This design was run with a modified .lib file in place of the original IHP SG13G2 PDK's. Gate delays, capacitances and power were changed (see the excerpt below), so these are not the results of the original IHP SG13G2. The PDK's .lef, .gds and wire RC files are unchanged.

$ cat src/rtl/cv32e41s_tcm_dma.sv
// Single-channel block-transfer initiator on one TCM port: streams words into the TCM
// or reads them back onto a valid/ready stream through a credit-limited return FIFO.
module cv32e41s_tcm_dma #(
    parameter int A_WID         = 32,
    parameter int CNT_WID       = 16,
    parameter int RD_FIFO_DEPTH = 4
) (
    input  logic               clk_i,
    input  logic               rst_ni,
    input  logic               cmd_valid_i,
    output logic               cmd_ready_o,
    input  logic               cmd_write_i,
    input  logic [A_WID-1:0]   cmd_addr_i,
    input  logic [CNT_WID-1:0] cmd_len_i,
    input  logic               s_valid_i,
    output logic               s_ready_o,
    input  logic [31:0]        s_data_i,
    output logic               m_valid_o,
    input  logic               m_ready_i,
    output logic [31:0]        m_data_o,
    output logic               m_last_o,
    output logic               tcm_req_o,
    output logic               tcm_we_o,
    output logic [3:0]         tcm_be_o,
    output logic [A_WID-1:0]   tcm_addr_o,
    output logic [31:0]        tcm_wdata_o,
    input  logic               tcm_rvalid_i,
    input  logic [31:0]        tcm_rdata_i,
    output logic               busy_o,
    output logic               done_o,
    output logic               err_o
);

    localparam int PTR_W = (RD_FIFO_DEPTH > 1) ? $clog2(RD_FIFO_DEPTH) : 1;
    localparam int OCC_W = $clog2(RD_FIFO_DEPTH + 1);
    localparam logic [OCC_W:0]   DEPTH_L = (OCC_W + 1)'(RD_FIFO_DEPTH);
    localparam logic [PTR_W-1:0] PTR_MAX = PTR_W'(RD_FIFO_DEPTH - 1);

    typedef enum logic [2:0] {IDLE, WRITE, READ, WAIT, DONE} state_e;

    state_e             state_q, state_d;
    logic [A_WID-1:0]   addr_q, addr_d;
    logic [CNT_WID-1:0] len_q, len_d, issued_q, issued_d, deliv_q, deliv_d;
    logic               write_q, write_d, ready_q, ready_d, err_q, err_d;
    logic [OCC_W-1:0]   outst_q, outst_d, count_q, count_d;
    logic [PTR_W-1:0]   wr_ptr_q, wr_ptr_d, rd_ptr_q, rd_ptr_d;
    logic [31:0]        fifo_mem [RD_FIFO_DEPTH];

    logic accept, rsp, push, pop, credit, last_issue;

    assign accept     = cmd_valid_i & ready_q;
    // A response with nothing outstanding belongs to an abandoned transfer.
    assign rsp        = tcm_rvalid_i & (outst_q != '0);
    assign push       = rsp & ~write_q;
    assign credit     = ({1'b0, count_q} + {1'b0, outst_q}) < DEPTH_L;
    assign pop        = m_valid_o & m_ready_i;
    assign last_issue = (issued_q == len_q - CNT_WID'(1));

    assign cmd_ready_o = ready_q;
    assign busy_o      = (state_q != IDLE);
    assign done_o      = (state_q == DONE);
    assign err_o       = err_q;
    assign tcm_be_o    = 4'hF;
    assign m_valid_o   = (count_q != '0);
    assign m_data_o    = m_valid_o ? fifo_mem[rd_ptr_q] : '0;
    assign m_last_o    = m_valid_o & (deliv_q == len_q - CNT_WID'(1));
    assign tcm_addr_o  = tcm_req_o ? addr_q : '0;
    assign tcm_wdata_o = (tcm_req_o & tcm_we_o) ? s_data_i : '0;

    // NOTE: every signal written in always_comb gets a default first, so no latch is inferred.
    always_comb begin
        s_ready_o = 1'b0;
        tcm_req_o = 1'b0;
        tcm_we_o  = 1'b0;
        if (state_q == WRITE) begin
            s_ready_o = 1'b1;
            tcm_req_o = s_valid_i;
            tcm_we_o  = 1'b1;
        end else if (state_q == READ) begin
            tcm_req_o = (issued_q < len_q) & credit;
        end
    end

    always_comb begin
        state_d  = state_q;
        addr_d   = addr_q;
        len_d    = len_q;
        write_d  = write_q;
        err_d    = 1'b0;
        issued_d = issued_q;
        deliv_d  = deliv_q + CNT_WID'(pop);
        outst_d  = outst_q + OCC_W'(tcm_req_o) - OCC_W'(rsp);
        count_d  = count_q + OCC_W'(push) - OCC_W'(pop);
        wr_ptr_d = push ? ((wr_ptr_q == PTR_MAX) ? '0 : wr_ptr_q + PTR_W'(1)) : wr_ptr_q;
        rd_ptr_d = pop  ? ((rd_ptr_q == PTR_MAX) ? '0 : rd_ptr_q + PTR_W'(1)) : rd_ptr_q;
        if (tcm_req_o) begin
            addr_d   = addr_q + A_WID'(4);
            issued_d = issued_q + CNT_WID'(1);
        end

        unique case (state_q)
            IDLE: begin
                if (accept) begin
                    if (cmd_addr_i[1:0] != 2'b00) begin
                        err_d = 1'b1;
                    end else begin
                        addr_d   = cmd_addr_i;
                        len_d    = cmd_len_i;
                        write_d  = cmd_write_i;
                        issued_d = '0;
                        deliv_d  = '0;
                        if (cmd_len_i == '0) state_d = DONE;
                        else                 state_d = cmd_write_i ? WRITE : READ;
                    end
                end
            end
            WRITE, READ: begin
                if (tcm_req_o && last_issue) state_d = WAIT;
            end
            WAIT: begin
                if (write_q) begin
                    if (outst_d == '0) state_d = DONE;
                end else if (pop && m_last_o) begin
                    state_d = DONE;
                end
            end
            DONE:    state_d = IDLE;
            default: state_d = IDLE;
        endcase

        ready_d = (state_d == IDLE);
    end

    // NOTE: sequential state uses non-blocking assignments so all flops update together.
    always_ff @(posedge clk_i or negedge rst_ni) begin
        if (!rst_ni) begin
            state_q  <= IDLE;
            addr_q   <= '0;
            len_q    <= '0;
            write_q  <= 1'b0;
            ready_q  <= 1'b0;
            err_q    <= 1'b0;
            issued_q <= '0;
            deliv_q  <= '0;
            outst_q  <= '0;
            count_q  <= '0;
            wr_ptr_q <= '0;
            rd_ptr_q <= '0;
        end else begin
            state_q  <= state_d;
            addr_q   <= addr_d;
            len_q    <= len_d;
            write_q  <= write_d;
            ready_q  <= ready_d;
            err_q    <= err_d;
            issued_q <= issued_d;
            deliv_q  <= deliv_d;
            outst_q  <= outst_d;
            count_q  <= count_d;
            wr_ptr_q <= wr_ptr_d;
            rd_ptr_q <= rd_ptr_d;
        end
    end

    // NOTE: FIFO storage is not reset; count_q alone decides which entries are valid.
    always_ff @(posedge clk_i) begin
        if (push) fifo_mem[wr_ptr_q] <= tcm_rdata_i;
    end

endmodule

$ cat config.mk
export PLATFORM = ihp-sg13g2
export DESIGN_NAME = cv32e41s_tcm_dma
export DESIGN_NICKNAME = d
export VERILOG_FILES = /design/src/rtl/cv32e41s_tcm_dma.sv
export SDC_FILE = /design/constraint.sdc
export NUM_CORES = 1
export LEC_CHECK = 0
export ABC_AREA = 0
export ABC_CLOCK_PERIOD_IN_PS = 2100
export BUFFER_PORTS_ARGS = -buffer_cell sg13g2_buf_2
export CAP_MARGIN = 10
export CORE_ASPECT_RATIO = 0.6
export CORE_MARGIN = 20
export CORE_UTILIZATION = 25
export DETAILED_ROUTE_END_ITERATION = 8
export LIB_FILES = /design/modified/sg13g2_stdcell_typ_1p20V_25C.lib
export PLACE_DENSITY_LB_ADDON = 0.2
export SLEW_MARGIN = 10
export SYNTH_ARGS = -nofsm -noshare
export SYNTH_HDL_FRONTEND = slang
export SYNTH_SLANG_ARGS = --single-unit
$ cat constraint.sdc
create_clock -name clk_i -period 2.1 [get_ports clk_i]
set_input_delay 0.105 -clock clk_i [delete_from_list [all_inputs] [get_ports clk_i]]
set_output_delay 0.105 -clock clk_i [all_outputs]
set_load 0.1 [all_outputs]
$ cat ihp-sg13g2_excerpts/config.mk
# Excerpt of ihp-sg13g2/config.mk
# The design's config.mk overrides what is set with ?=.
export DONT_USE_CELLS += \
sg13g2_lgcp_1 \
sg13g2_sighold \
sg13g2_slgcp_1 \
sg13g2_dfrbp_2
export CORE_MARGIN ?= 17.5
export PLACE_DENSITY ?= 0.65
export MIN_ROUTING_LAYER    ?= Metal2
export MAX_ROUTING_LAYER    ?= Metal5
$ cat ihp-sg13g2_excerpts/tech.lef
# Excerpt of ihp-sg13g2/lef/sg13g2_tech.lef
LAYER Metal1
  TYPE ROUTING ;
  DIRECTION HORIZONTAL ;
  PITCH 0.42 ;
  WIDTH 0.16 ;
END Metal1
LAYER Metal2
  TYPE ROUTING ;
  DIRECTION VERTICAL ;
  PITCH 0.48 ;
  WIDTH 0.20 ;
END Metal2
LAYER Metal3
  TYPE ROUTING ;
  DIRECTION HORIZONTAL ;
  PITCH 0.42 ;
  WIDTH 0.20 ;
END Metal3
LAYER Metal4
  TYPE ROUTING ;
  DIRECTION VERTICAL ;
  PITCH 0.48 ;
  WIDTH 0.20 ;
END Metal4
LAYER Metal5
  TYPE ROUTING ;
  DIRECTION HORIZONTAL ;
  PITCH 0.42 ;
  WIDTH 0.20 ;
END Metal5
# Excerpt of ihp-sg13g2/lef/sg13g2_stdcell.lef
SITE CoreSite
  CLASS CORE ;
  SIZE 0.48 BY 3.78 ;
END CoreSite
$ cat ihp-sg13g2_excerpts/setRC.tcl
# Excerpt of ihp-sg13g2/setRC.tcl
# kohm/um and pF/um, for estimates until the routed wires are extracted.
set_layer_rc -layer Metal2 -resistance 2.53519E-03 -capacitance 1.69121E-04
set_layer_rc -layer Metal3 -resistance 1.54329E-03 -capacitance 1.82832E-04
set_layer_rc -layer Metal4 -resistance 6.31424E-04 -capacitance 1.66454E-04
set_layer_rc -layer Metal5 -resistance 6.84051E-04 -capacitance 8.57431E-05
set_wire_rc -signal -resistance 2.07259E-03 -capacitance 1.73072E-04
set_wire_rc -clock -resistance 2.48603E-03 -capacitance 1.44812E-04
$ cat ihp-sg13g2_excerpts/modified/cells.lib
/* modified .lib: these are not the original PDK's values */
/* Excerpt of the modified library that the flow read. Cells: for some kinds of gate, the type with
   the most instances after synthesis. It also covers part of the worst setup path after layout.
   Delay tables are given for some arcs of that path, cut to the rows and columns near its slews and
   loads. Of an arc's conditions, only those that set its delay on the path are kept. Further tables
   are examples, with their first few index points only. Everything else is left out. */
/* /design/modified/sg13g2_stdcell_typ_1p20V_25C.lib (modified) */
library (sg13g2_stdcell_typ_1p20V_25C) {
  delay_model : table_lookup;
  capacitive_load_unit (1,pf);
  leakage_power_unit : "1pW";
  time_unit : "1ns";
  voltage_unit : "1V";
  nom_voltage : 1.2;
  power_lut_template (POWER_7x7ds1) {
    variable_1 : input_transition_time;
    variable_2 : total_output_net_capacitance;
  }
  lu_table_template (TIMING_DELAY_7x7ds1) {
    variable_1 : input_net_transition;
    variable_2 : total_output_net_capacitance;
  }
  power_lut_template (passive_POWER_7x1ds1) {
    variable_1 : input_transition_time;
  }
  cell (sg13g2_a21oi_1) {
    area : 9.072;
    cell_leakage_power : 92.7264;
    pin (Y) {
      direction : "output";
      function : "!((A1*A2)+B1)";
    }
    pin (A1) {
      direction : "input";
      capacitance : 0.00343587;
    }
    pin (A2) {
      direction : "input";
      capacitance : 0.00347642;
    }
    pin (B1) {
      direction : "input";
      capacitance : 0.00328125;
    }
  }
  cell (sg13g2_a221oi_1) {
    area : 14.5152;
    pin (Y) {
      direction : "output";
      function : "!((A1*A2)+(B1*B2)+C1)";
      timing () {
        related_pin : "A2";
        timing_sense : negative_unate;
        timing_type : combinational;
        when : "(A1 * B1 * !B2 * !C1)";
        cell_rise (TIMING_DELAY_7x7ds1) {
          index_1 ("0.0186, 0.0966");
          index_2 ("0.001, 0.0234");
          values ( \
            "0.195725, 0.52516", \
            "0.245665, 0.577175" \
          );
        }
      }
    }
    pin (A1) {
      direction : "input";
      capacitance : 0.00338187;
    }
    pin (A2) {
      direction : "input";
      capacitance : 0.00342282;
    }
    pin (B1) {
      direction : "input";
      capacitance : 0.00333396;
    }
    pin (B2) {
      direction : "input";
      capacitance : 0.00344347;
    }
    pin (C1) {
      direction : "input";
      capacitance : 0.00325573;
    }
  }
  cell (sg13g2_and2_1) {
    area : 9.072;
    cell_leakage_power : 121.097;
    pin (X) {
      direction : "output";
      function : "(A*B)";
    }
    pin (A) {
      direction : "input";
      capacitance : 0.00223745;
    }
    pin (B) {
      direction : "input";
      capacitance : 0.00223179;
    }
  }
  cell (sg13g2_and2_2) {
    area : 10.8864;
    pin (X) {
      direction : "output";
      function : "(A*B)";
      timing () {
        related_pin : "B";
        timing_sense : positive_unate;
        timing_type : combinational;
        cell_fall (TIMING_DELAY_7x7ds1) {
          index_1 ("0.0186, 0.0966");
          index_2 ("0.001, 0.0468, 0.078");
          values ( \
            "0.0812017, 0.151696, 0.190432", \
            "0.124419, 0.19586, 0.234634" \
          );
        }
      }
    }
    pin (A) {
      direction : "input";
      capacitance : 0.002234;
    }
    pin (B) {
      direction : "input";
      capacitance : 0.00224683;
    }
  }
  cell (sg13g2_buf_1) {
    area : 7.2576;
    cell_leakage_power : 76.1187;
    pin (X) {
      direction : "output";
      function : "A";
    }
    pin (A) {
      direction : "input";
      capacitance : 0.00208232;
    }
  }
  cell (sg13g2_buf_16) {
    area : 45.36;
    pin (X) {
      direction : "output";
      function : "A";
      timing () {
        related_pin : "A";
        timing_sense : positive_unate;
        timing_type : combinational;
        cell_fall (TIMING_DELAY_7x7ds1) {
          index_1 ("0.0186, 0.0966, 0.174");
          index_2 ("0.001, 0.3744");
          values ( \
            "0.100365, 0.206", \
            "0.15925, 0.266942", \
            "0.198346, 0.309285" \
          );
        }
      }
    }
    pin (A) {
      direction : "input";
      capacitance : 0.0156859;
    }
  }
  cell (sg13g2_dfrbpq_1) {
    area : 48.9888;
    cell_leakage_power : 377.782;
    pin (Q) {
      direction : "output";
      function : "IQ";
      timing () {
        related_pin : "CLK";
        timing_sense : non_unate;
        timing_type : rising_edge;
        cell_rise (TIMING_DELAY_7x7ds1) {
          index_1 ("0.0186, 0.0966");
          index_2 ("0.001, 0.0234");
          values ( \
            "0.173506, 0.245927", \
            "0.21521, 0.288269" \
          );
        }
      }
    }
    pin (CLK) {
      direction : "input";
      capacitance : 0.00279738;
      internal_power () {
        rise_power (passive_POWER_7x1ds1) {
          index_1 ("0.0186, 0.0966, 0.174");
          values ( \
            "0.00894791, 0.00863501, 0.00865639" \
          );
        }
      }
    }
    pin (D) {
      direction : "input";
      capacitance : 0.00143382;
    }
    pin (RESET_B) {
      direction : "input";
      capacitance : 0.00513753;
    }
    ff (IQ,IQN) {
      clear : "RESET_B'";
      clocked_on : "CLK";
      next_state : "D";
    }
  }
  cell (sg13g2_inv_1) {
    area : 5.4432;
    cell_leakage_power : 47.2524;
    pin (Y) {
      direction : "output";
      function : "!(A)";
    }
    pin (A) {
      direction : "input";
      capacitance : 0.00318287;
    }
  }
  cell (sg13g2_inv_8) {
    area : 18.144;
    pin (Y) {
      direction : "output";
      function : "!(A)";
      timing () {
        related_pin : "A";
        timing_sense : negative_unate;
        timing_type : combinational;
        cell_fall (TIMING_DELAY_7x7ds1) {
          index_1 ("0.0186, 0.0966, 0.174");
          index_2 ("0.001, 0.1872");
          values ( \
            "0.0188058, 0.085331", \
            "0.0366801, 0.139105", \
            "0.0456892, 0.179162" \
          );
        }
      }
    }
    pin (A) {
      direction : "input";
      capacitance : 0.0249203;
    }
  }
  cell (sg13g2_mux2_1) {
    area : 18.144;
    cell_leakage_power : 194.608;
    pin (X) {
      direction : "output";
      function : "(!S*A0)+(S*A1)";
      timing () {
        related_pin : "A0";
        timing_sense : positive_unate;
        timing_type : combinational;
        cell_rise (TIMING_DELAY_7x7ds1) {
          index_1 ("0.0186, 0.0966, 0.174");
          index_2 ("0.001, 0.0234");
          values ( \
            "0.129863, 0.245946", \
            "0.188239, 0.304869", \
            "0.227963, 0.346061" \
          );
        }
      }
      internal_power () {
        related_pin : "S";
        rise_power (POWER_7x7ds1) {
          index_1 ("0.0186, 0.0966");
          index_2 ("0.001, 0.0234");
          values ( \
            "0.00671681, 0.00699845", \
            "0.00664922, 0.00691658" \
          );
        }
      }
    }
    pin (A0) {
      direction : "input";
      capacitance : 0.00222444;
    }
    pin (A1) {
      direction : "input";
      capacitance : 0.00230769;
    }
    pin (S) {
      direction : "input";
      capacitance : 0.00404025;
    }
  }
  cell (sg13g2_nand2_1) {
    area : 7.2576;
    cell_leakage_power : 33.3107;
    pin (Y) {
      direction : "output";
      function : "!(A*B)";
    }
    pin (A) {
      direction : "input";
      capacitance : 0.0024819;
    }
    pin (B) {
      direction : "input";
      capacitance : 0.00256118;
    }
  }
  cell (sg13g2_nand4_1) {
    area : 10.8864;
    pin (Y) {
      direction : "output";
      function : "!(A*B*C*D)";
      timing () {
        related_pin : "B";
        timing_sense : negative_unate;
        timing_type : combinational;
        cell_fall (TIMING_DELAY_7x7ds1) {
          index_1 ("0.0186, 0.0966, 0.174");
          index_2 ("0.001, 0.0234");
          values ( \
            "0.07977, 0.279102", \
            "0.108757, 0.314972", \
            "0.1294, 0.348986" \
          );
        }
      }
    }
    pin (A) {
      direction : "input";
      capacitance : 0.00246909;
    }
    pin (B) {
      direction : "input";
      capacitance : 0.00258889;
    }
    pin (C) {
      direction : "input";
      capacitance : 0.002605;
    }
    pin (D) {
      direction : "input";
      capacitance : 0.00257943;
    }
  }
  cell (sg13g2_nor2_1) {
    area : 7.2576;
    cell_leakage_power : 63.8511;
    pin (Y) {
      direction : "output";
      function : "!(A+B)";
      timing () {
        related_pin : "A";
        timing_sense : negative_unate;
        timing_type : combinational;
        cell_rise (TIMING_DELAY_7x7ds1) {
          index_1 ("0.0186, 0.0966, 0.174");
          index_2 ("0.001, 0.0234, 0.039");
          values ( \
            "0.0453037, 0.18675, 0.283712", \
            "0.0708594, 0.220363, 0.317651", \
            "0.0847454, 0.249692, 0.34822" \
          );
        }
      }
    }
    pin (A) {
      direction : "input";
      capacitance : 0.00352719;
    }
    pin (B) {
      direction : "input";
      capacitance : 0.00338611;
    }
  }
  cell (sg13g2_o21ai_1) {
    area : 9.072;
    cell_leakage_power : 83.5824;
    pin (Y) {
      direction : "output";
      function : "!((A1+A2)*B1)";
      timing () {
        related_pin : "A1";
        timing_sense : negative_unate;
        timing_type : combinational;
        cell_rise (TIMING_DELAY_7x7ds1) {
          index_1 ("0.0186, 0.0966, 0.174");
          index_2 ("0.001, 0.0234, 0.039");
          values ( \
            "0.0715204, 0.239281, 0.354153", \
            "0.102023, 0.273954, 0.389129", \
            "0.121856, 0.303629, 0.419225" \
          );
        }
      }
    }
    pin (A1) {
      direction : "input";
      capacitance : 0.00300068;
    }
    pin (A2) {
      direction : "input";
      capacitance : 0.00297313;
    }
    pin (B1) {
      direction : "input";
      capacitance : 0.00285657;
    }
  }
  cell (sg13g2_or2_1) {
    area : 9.072;
    cell_leakage_power : 96.5118;
    pin (X) {
      direction : "output";
      function : "(A+B)";
    }
    pin (A) {
      direction : "input";
      capacitance : 0.00259219;
    }
    pin (B) {
      direction : "input";
      capacitance : 0.00241198;
    }
  }
  cell (sg13g2_or2_2) {
    area : 10.8864;
    pin (X) {
      direction : "output";
      function : "(A+B)";
      timing () {
        related_pin : "B";
        timing_sense : positive_unate;
        timing_type : combinational;
        cell_rise (TIMING_DELAY_7x7ds1) {
          index_1 ("0.0186, 0.0966");
          index_2 ("0.001, 0.0468");
          values ( \
            "0.099021, 0.211404", \
            "0.161625, 0.275585" \
          );
        }
      }
    }
    pin (A) {
      direction : "input";
      capacitance : 0.00257889;
    }
    pin (B) {
      direction : "input";
      capacitance : 0.00239781;
    }
  }
  cell (sg13g2_tiehi) {
    area : 7.2576;
    cell_leakage_power : 34.8397;
    pin (L_HI) {
      direction : "output";
      function : "1";
    }
  }
  cell (sg13g2_xnor2_1) {
    area : 14.5152;
    cell_leakage_power : 126.599;
    pin (Y) {
      direction : "output";
      function : "!(A^B)";
      timing () {
        related_pin : "A";
        timing_sense : positive_unate;
        timing_type : combinational;
        when : "B";
        cell_rise (TIMING_DELAY_7x7ds1) {
          index_1 ("0.0186, 0.0966, 0.174");
          index_2 ("0.001, 0.0234");
          values ( \
            "0.082405, 0.15922", \
            "0.117418, 0.195346", \
            "0.141369, 0.220552" \
          );
        }
      }
      internal_power () {
        related_pin : "B";
        rise_power (POWER_7x7ds1) {
          index_1 ("0.0186, 0.0966, 0.174");
          index_2 ("0.001, 0.0234");
          values ( \
            "0.00890922, 0.00887219", \
            "0.00853157, 0.00870813", \
            "0.00853782, 0.00872375" \
          );
        }
      }
    }
    pin (A) {
      direction : "input";
      capacitance : 0.00449743;
    }
    pin (B) {
      direction : "input";
      capacitance : 0.00407065;
    }
  }
}
(results with the modified .lib)
; ---- Use of the excerpt's cells after synthesis
[synth_cell_usage]
columns = cell_type, n, total_area_um2
row1 = dfrbpq_1, 222, 10875.5
row2 = mux2_1, 151, 2739.7
row3 = and2_1, 103, 934.4
row4 = buf_1, 76, 551.6
row5 = xnor2_1, 72, 1045.1
row6 = nand2_1, 67, 486.3
row7 = nor2_1, 67, 486.3
row8 = o21ai_1, 62, 562.5
row9 = inv_1, 38, 206.8
row10 = a21oi_1, 25, 226.8
row11 = nand4_1, 17, 185.1
row12 = a221oi_1, 7, 101.6
row13 = or2_1, 7, 63.5
row14 = buf_16, 1, 45.4
row15 = inv_8, 1, 18.1
row16 = or2_2, 1, 10.9
row17 = tiehi, 1, 7.3
row18 = types not in the excerpt (20), 285, 3962.4
row19 = all cells, 1203, 22509.2

; ---- Worst setup path after layout, arc by arc
; With extracted wires. A load is pins plus wire; the timer also models wire resistance, so a delay can differ from the table's value at that load.
[layout_path_start]
kind = register to output
launch_clk_at_ns = 0.4351
[layout_arcs]
columns = cell_type, pins, edges, wire_delay_in_ns, in_slew_ns, load_pF, cell_delay_ns
row1 = dfrbpq_1, CLK->Q, rise->rise, 0.0000, 0.0425, 0.0185, 0.2429
row2 = xnor2_1, A->Y, rise->rise, 0.0002, 0.0918, 0.0070, 0.1361
row3 = nand4_1, B->Y, rise->fall, 0.0000, 0.1046, 0.0115, 0.2078
row4 = or3_1, C->X, fall->fall, 0.0002, 0.1841, 0.0047, 0.2834
row5 = a221oi_1, A2->Y, fall->rise, 0.0000, 0.0654, 0.0094, 0.3493
row6 = buf_1, A->X, rise->rise, 0.0001, 0.2996, 0.0058, 0.2260
row7 = or2_2, B->X, rise->rise, 0.0000, 0.0696, 0.0403, 0.2369
row8 = inv_8, A->Y, rise->fall, 0.0008, 0.1459, 0.1051, 0.1094
row9 = buf_16, A->X, fall->fall, 0.0021, 0.0861, 0.0406, 0.1626
row10 = and2_2, B->X, fall->fall, 0.0002, 0.0404, 0.0180, 0.1194
row11 = buf_16, A->X, fall->fall, 0.0003, 0.0461, 0.1031, 0.1492
[layout_path_end]
t_arrival_ns = 2.6640
required_ns = 1.9950
setup_slack_ns = -0.6690

(results with the modified .lib)
==> run metrics <==
synthesis-to-layout area growth 51.8%; Metal2 WL 26.4 mm; Worst setup SP type flop; Fillers 5378; Pwr Total 23.7 mW; Least-Margin Pin Slew 0.537 ns; min-delay worst type in2reg; diode count 0; share of cells above drive strength 1 0.252; DRT iter0 DRCs 301; worst hold start cmd_len_i[5]; Cell variety after synth 37; outcome complete, but fails checks; Critical Path Fanout Max 8; failing checks negative setup slack; area leader, netlist dfrbpq_1; CTS root buf buf_16; Core Util, Final 0.390; Clock Tree Buf Depth 3; post-synthesis xor/xnor area fraction 0.0606; initial antenna violation count 0; largest net degree at the start of global routing 9; Yosys warnings 1; WL/cell 29.8 um; Seq/Total Area, Yosys 0.483; post-route clock period utilization 1.32; tap cells 0; share of the synthesized area in the top cell type 0.483; Worst-path clk slew 0.04 ns; setup slack, reg-to-reg -0.62 ns; Hold Path Stages 2; largest family of logic cells by synthesized area simple AND/OR/NAND/NOR gates; leak pwr 2260 nW; Critical Path Sink Type output port; RSZ-0062 raised after global routing true; Max Slew Vio Count 0; Final min period 2.77 ns; relative slew slack 0.786; Core Area 87700 sq um; drt first pass iters 4; # clock sinks 222; Die Wd 427 um; routability cong. 0.540; reg2reg start len_q[1]$_DFFE_PN0P_; Congestion Overflow GR 0; max layer used Metal4; Min-Delay Endpoint len_q[5]$_DFFE_PN0P_; dominant synthesized flop cell dfrbpq_1; most common cell in the netlist dfrbpq_1; Final Hold Vio Count 0; post-synthesis register bit count 222; leading post-synthesis cells by cell area dfrbpq_1, mux2_1, mux4_1; mux share of post-synthesis cell area 0.176; R2R cell count 15; Metal4 WL 225 um; post-synthesis simple-gate area fraction 0.177; nets 2014; worst vdd ir 10.5 mV; Pwr per Cell Area 692 nW/um^2; Setup TNS -34.14 ns; Inserted Clock Buffers 33; setup violators final 84; Detailed Place HPWL 44.6 mm; crit path DAT 2.66 ns; Setup CP Type reg2out; htree depth 2; compound-cell area share of the yosys netlist 0.0458; Setup Skew 0.0121 ns; Routed WL 56.5 mm; Initial Utilization 0.257; Post-Syn Instances 1203; Die ar. 116000 sq um; post-route ant nets 0; Critical Path RT 2.00 ns; CTS tree built; Max Cap Viol 0; max-fanout violation count 0; Setup WS post-layout -0.669 ns; Post-Syn Area 22500 sq um; vias in the first global route 11400; total track usage 0.0613; Metal3 WL 29.9 mm; # IOs 228; DRC Markers 0; number of vias per cell 5.42; # rows 60; Avg Cell Area, Syn 18.7 sq um; PortBufs 221; DR vias 10300; Max Freq 361 MHz; capturing point of the worst reg2reg path state_q[1]$_DFF_PN0_; later-pin clock latency in the skew report 0.44 ns; Die Ht 272 um; global-route wire length before repair 83.1 mm; synth cell count leaders dfrbpq_1, mux2_1, and2_1; WHS 0.0866 ns
## kinds of logic (layout without fill, tap and decap cells)
family          count (synthesis)  in the layout
other cells                     2            134
buf+inv                       155            714
xor+xnor                       94             94
flops                         222            222
simple gates                  441            441
compound gates                106            106
mux                           183            183
## registers in the layout, indices dropped and copies added (netlist names)
name,cells
issued_q,16
count_q,3
fifo_mem,128
write_q,1
err_o,1
outst_q,3
cmd_ready_o,1
state_q,3
wr_ptr_q,2
rd_ptr_q,2
addr_q,30
deliv_q,16
len_q,16
## cell usage in the layout, fill, tap and decap left out, drive strengths merged
master / instances
a21o: 5
a21oi: 25
a221oi: 7
a22oi: 7
and2: 103
and3: 5
and4: 8
buf: 592
dfrbpq: 222
dlygate4sd2: 1
dlygate4sd3: 81
inv: 40
mux2: 151
mux4: 32
nand2: 67
nand2b: 19
nand3: 35
nand3b: 6
nand4: 17
nor2: 68
nor2b: 26
nor3: 44
nor4: 25
o21ai: 62
or2: 8
or3: 6
or4: 4
tiehi: 132
tielo: 2
xnor2: 72
xor2: 22
## power by group
group          switching, mW  total [mW]  internal (mW)
clock network           1.28        3.99           2.71
registers              0.710        7.34           6.63
logic                   6.09        12.3           6.24
total                   8.08        23.7           15.6
## repair_timing
| action | in CTS | in global routing |
|---|---|---|
| resized for setup | 138 | 113 |
| pin swaps | 17 | 82 |
| hold buffers | 80 | 2 |
| setup buffers | 25 | 32 |
| endpoints found under the setup margin | 149 | 246 |
| hold endpoints to repair | 175 | 2 |
## worst max-delay path by stage
stage                                     start                   end  slack (ns)  cells after the start
after floorplan            state_q[0]$_DFF_PN0_   addr_q[3]$_DFF_PN0_       -0.41                     11
after global placement     len_q[7]$_DFFE_PN0P_  state_q[1]$_DFF_PN0_       -0.51                     10
after detailed placement   len_q[0]$_DFFE_PN0P_  state_q[1]$_DFF_PN0_       -0.41                      9
after CTS                  len_q[1]$_DFFE_PN0P_        tcm_addr_o[18]       -0.76                     11
after global routing       len_q[1]$_DFFE_PN0P_        tcm_addr_o[18]       -0.93                     11
final                     issued_q[9]$_DFF_PN0_        tcm_addr_o[18]       -0.67                     10
## routing by layer
| metal | track usage | vias up |
|---|---|---|
| Metal1 | - | 5582 |
| Metal4 | 0 | 0 |
| Metal5 | 0 | - |
| Metal3 | 0.122 | 46 |
| Metal2 | 0.122 | 4646 |
## critical path: stages (launching register included)
cell and delay, ns:
dfrbpq_1 0.24, xnor2_1 0.14, nand4_1 0.21, or3_1 0.28, a221oi_1 0.35, buf_1 0.23
or2_2 0.24, inv_8 0.11, buf_16 0.16, and2_2 0.12, buf_16 0.15
## cell type report
class                      count  area (sq um)  share of cell area
timing repair buffer         641          9770               0.286
sequential                   222         10900               0.319
inverter                      39           229             0.00669
tie                          134           973              0.0285
multi-input combinational    824         10800               0.316
clock inverter                 1          7.26            0.000212
clock buffer                  33          1500              0.0438
## per-stage QoR
stage,setup slack (ns),cells,area [sq um]
6_report,-0.669,1894,34200
5_1_grt,-0.925,1894,34200
4_1_cts,-0.763,1863,32900
3_5_place_dp,-0.407,1728,29000
3_3_place_gp,-0.510,1728,29000
2_1_floorplan,-0.410,1335,23700
(Power assumes the default switching activity.)
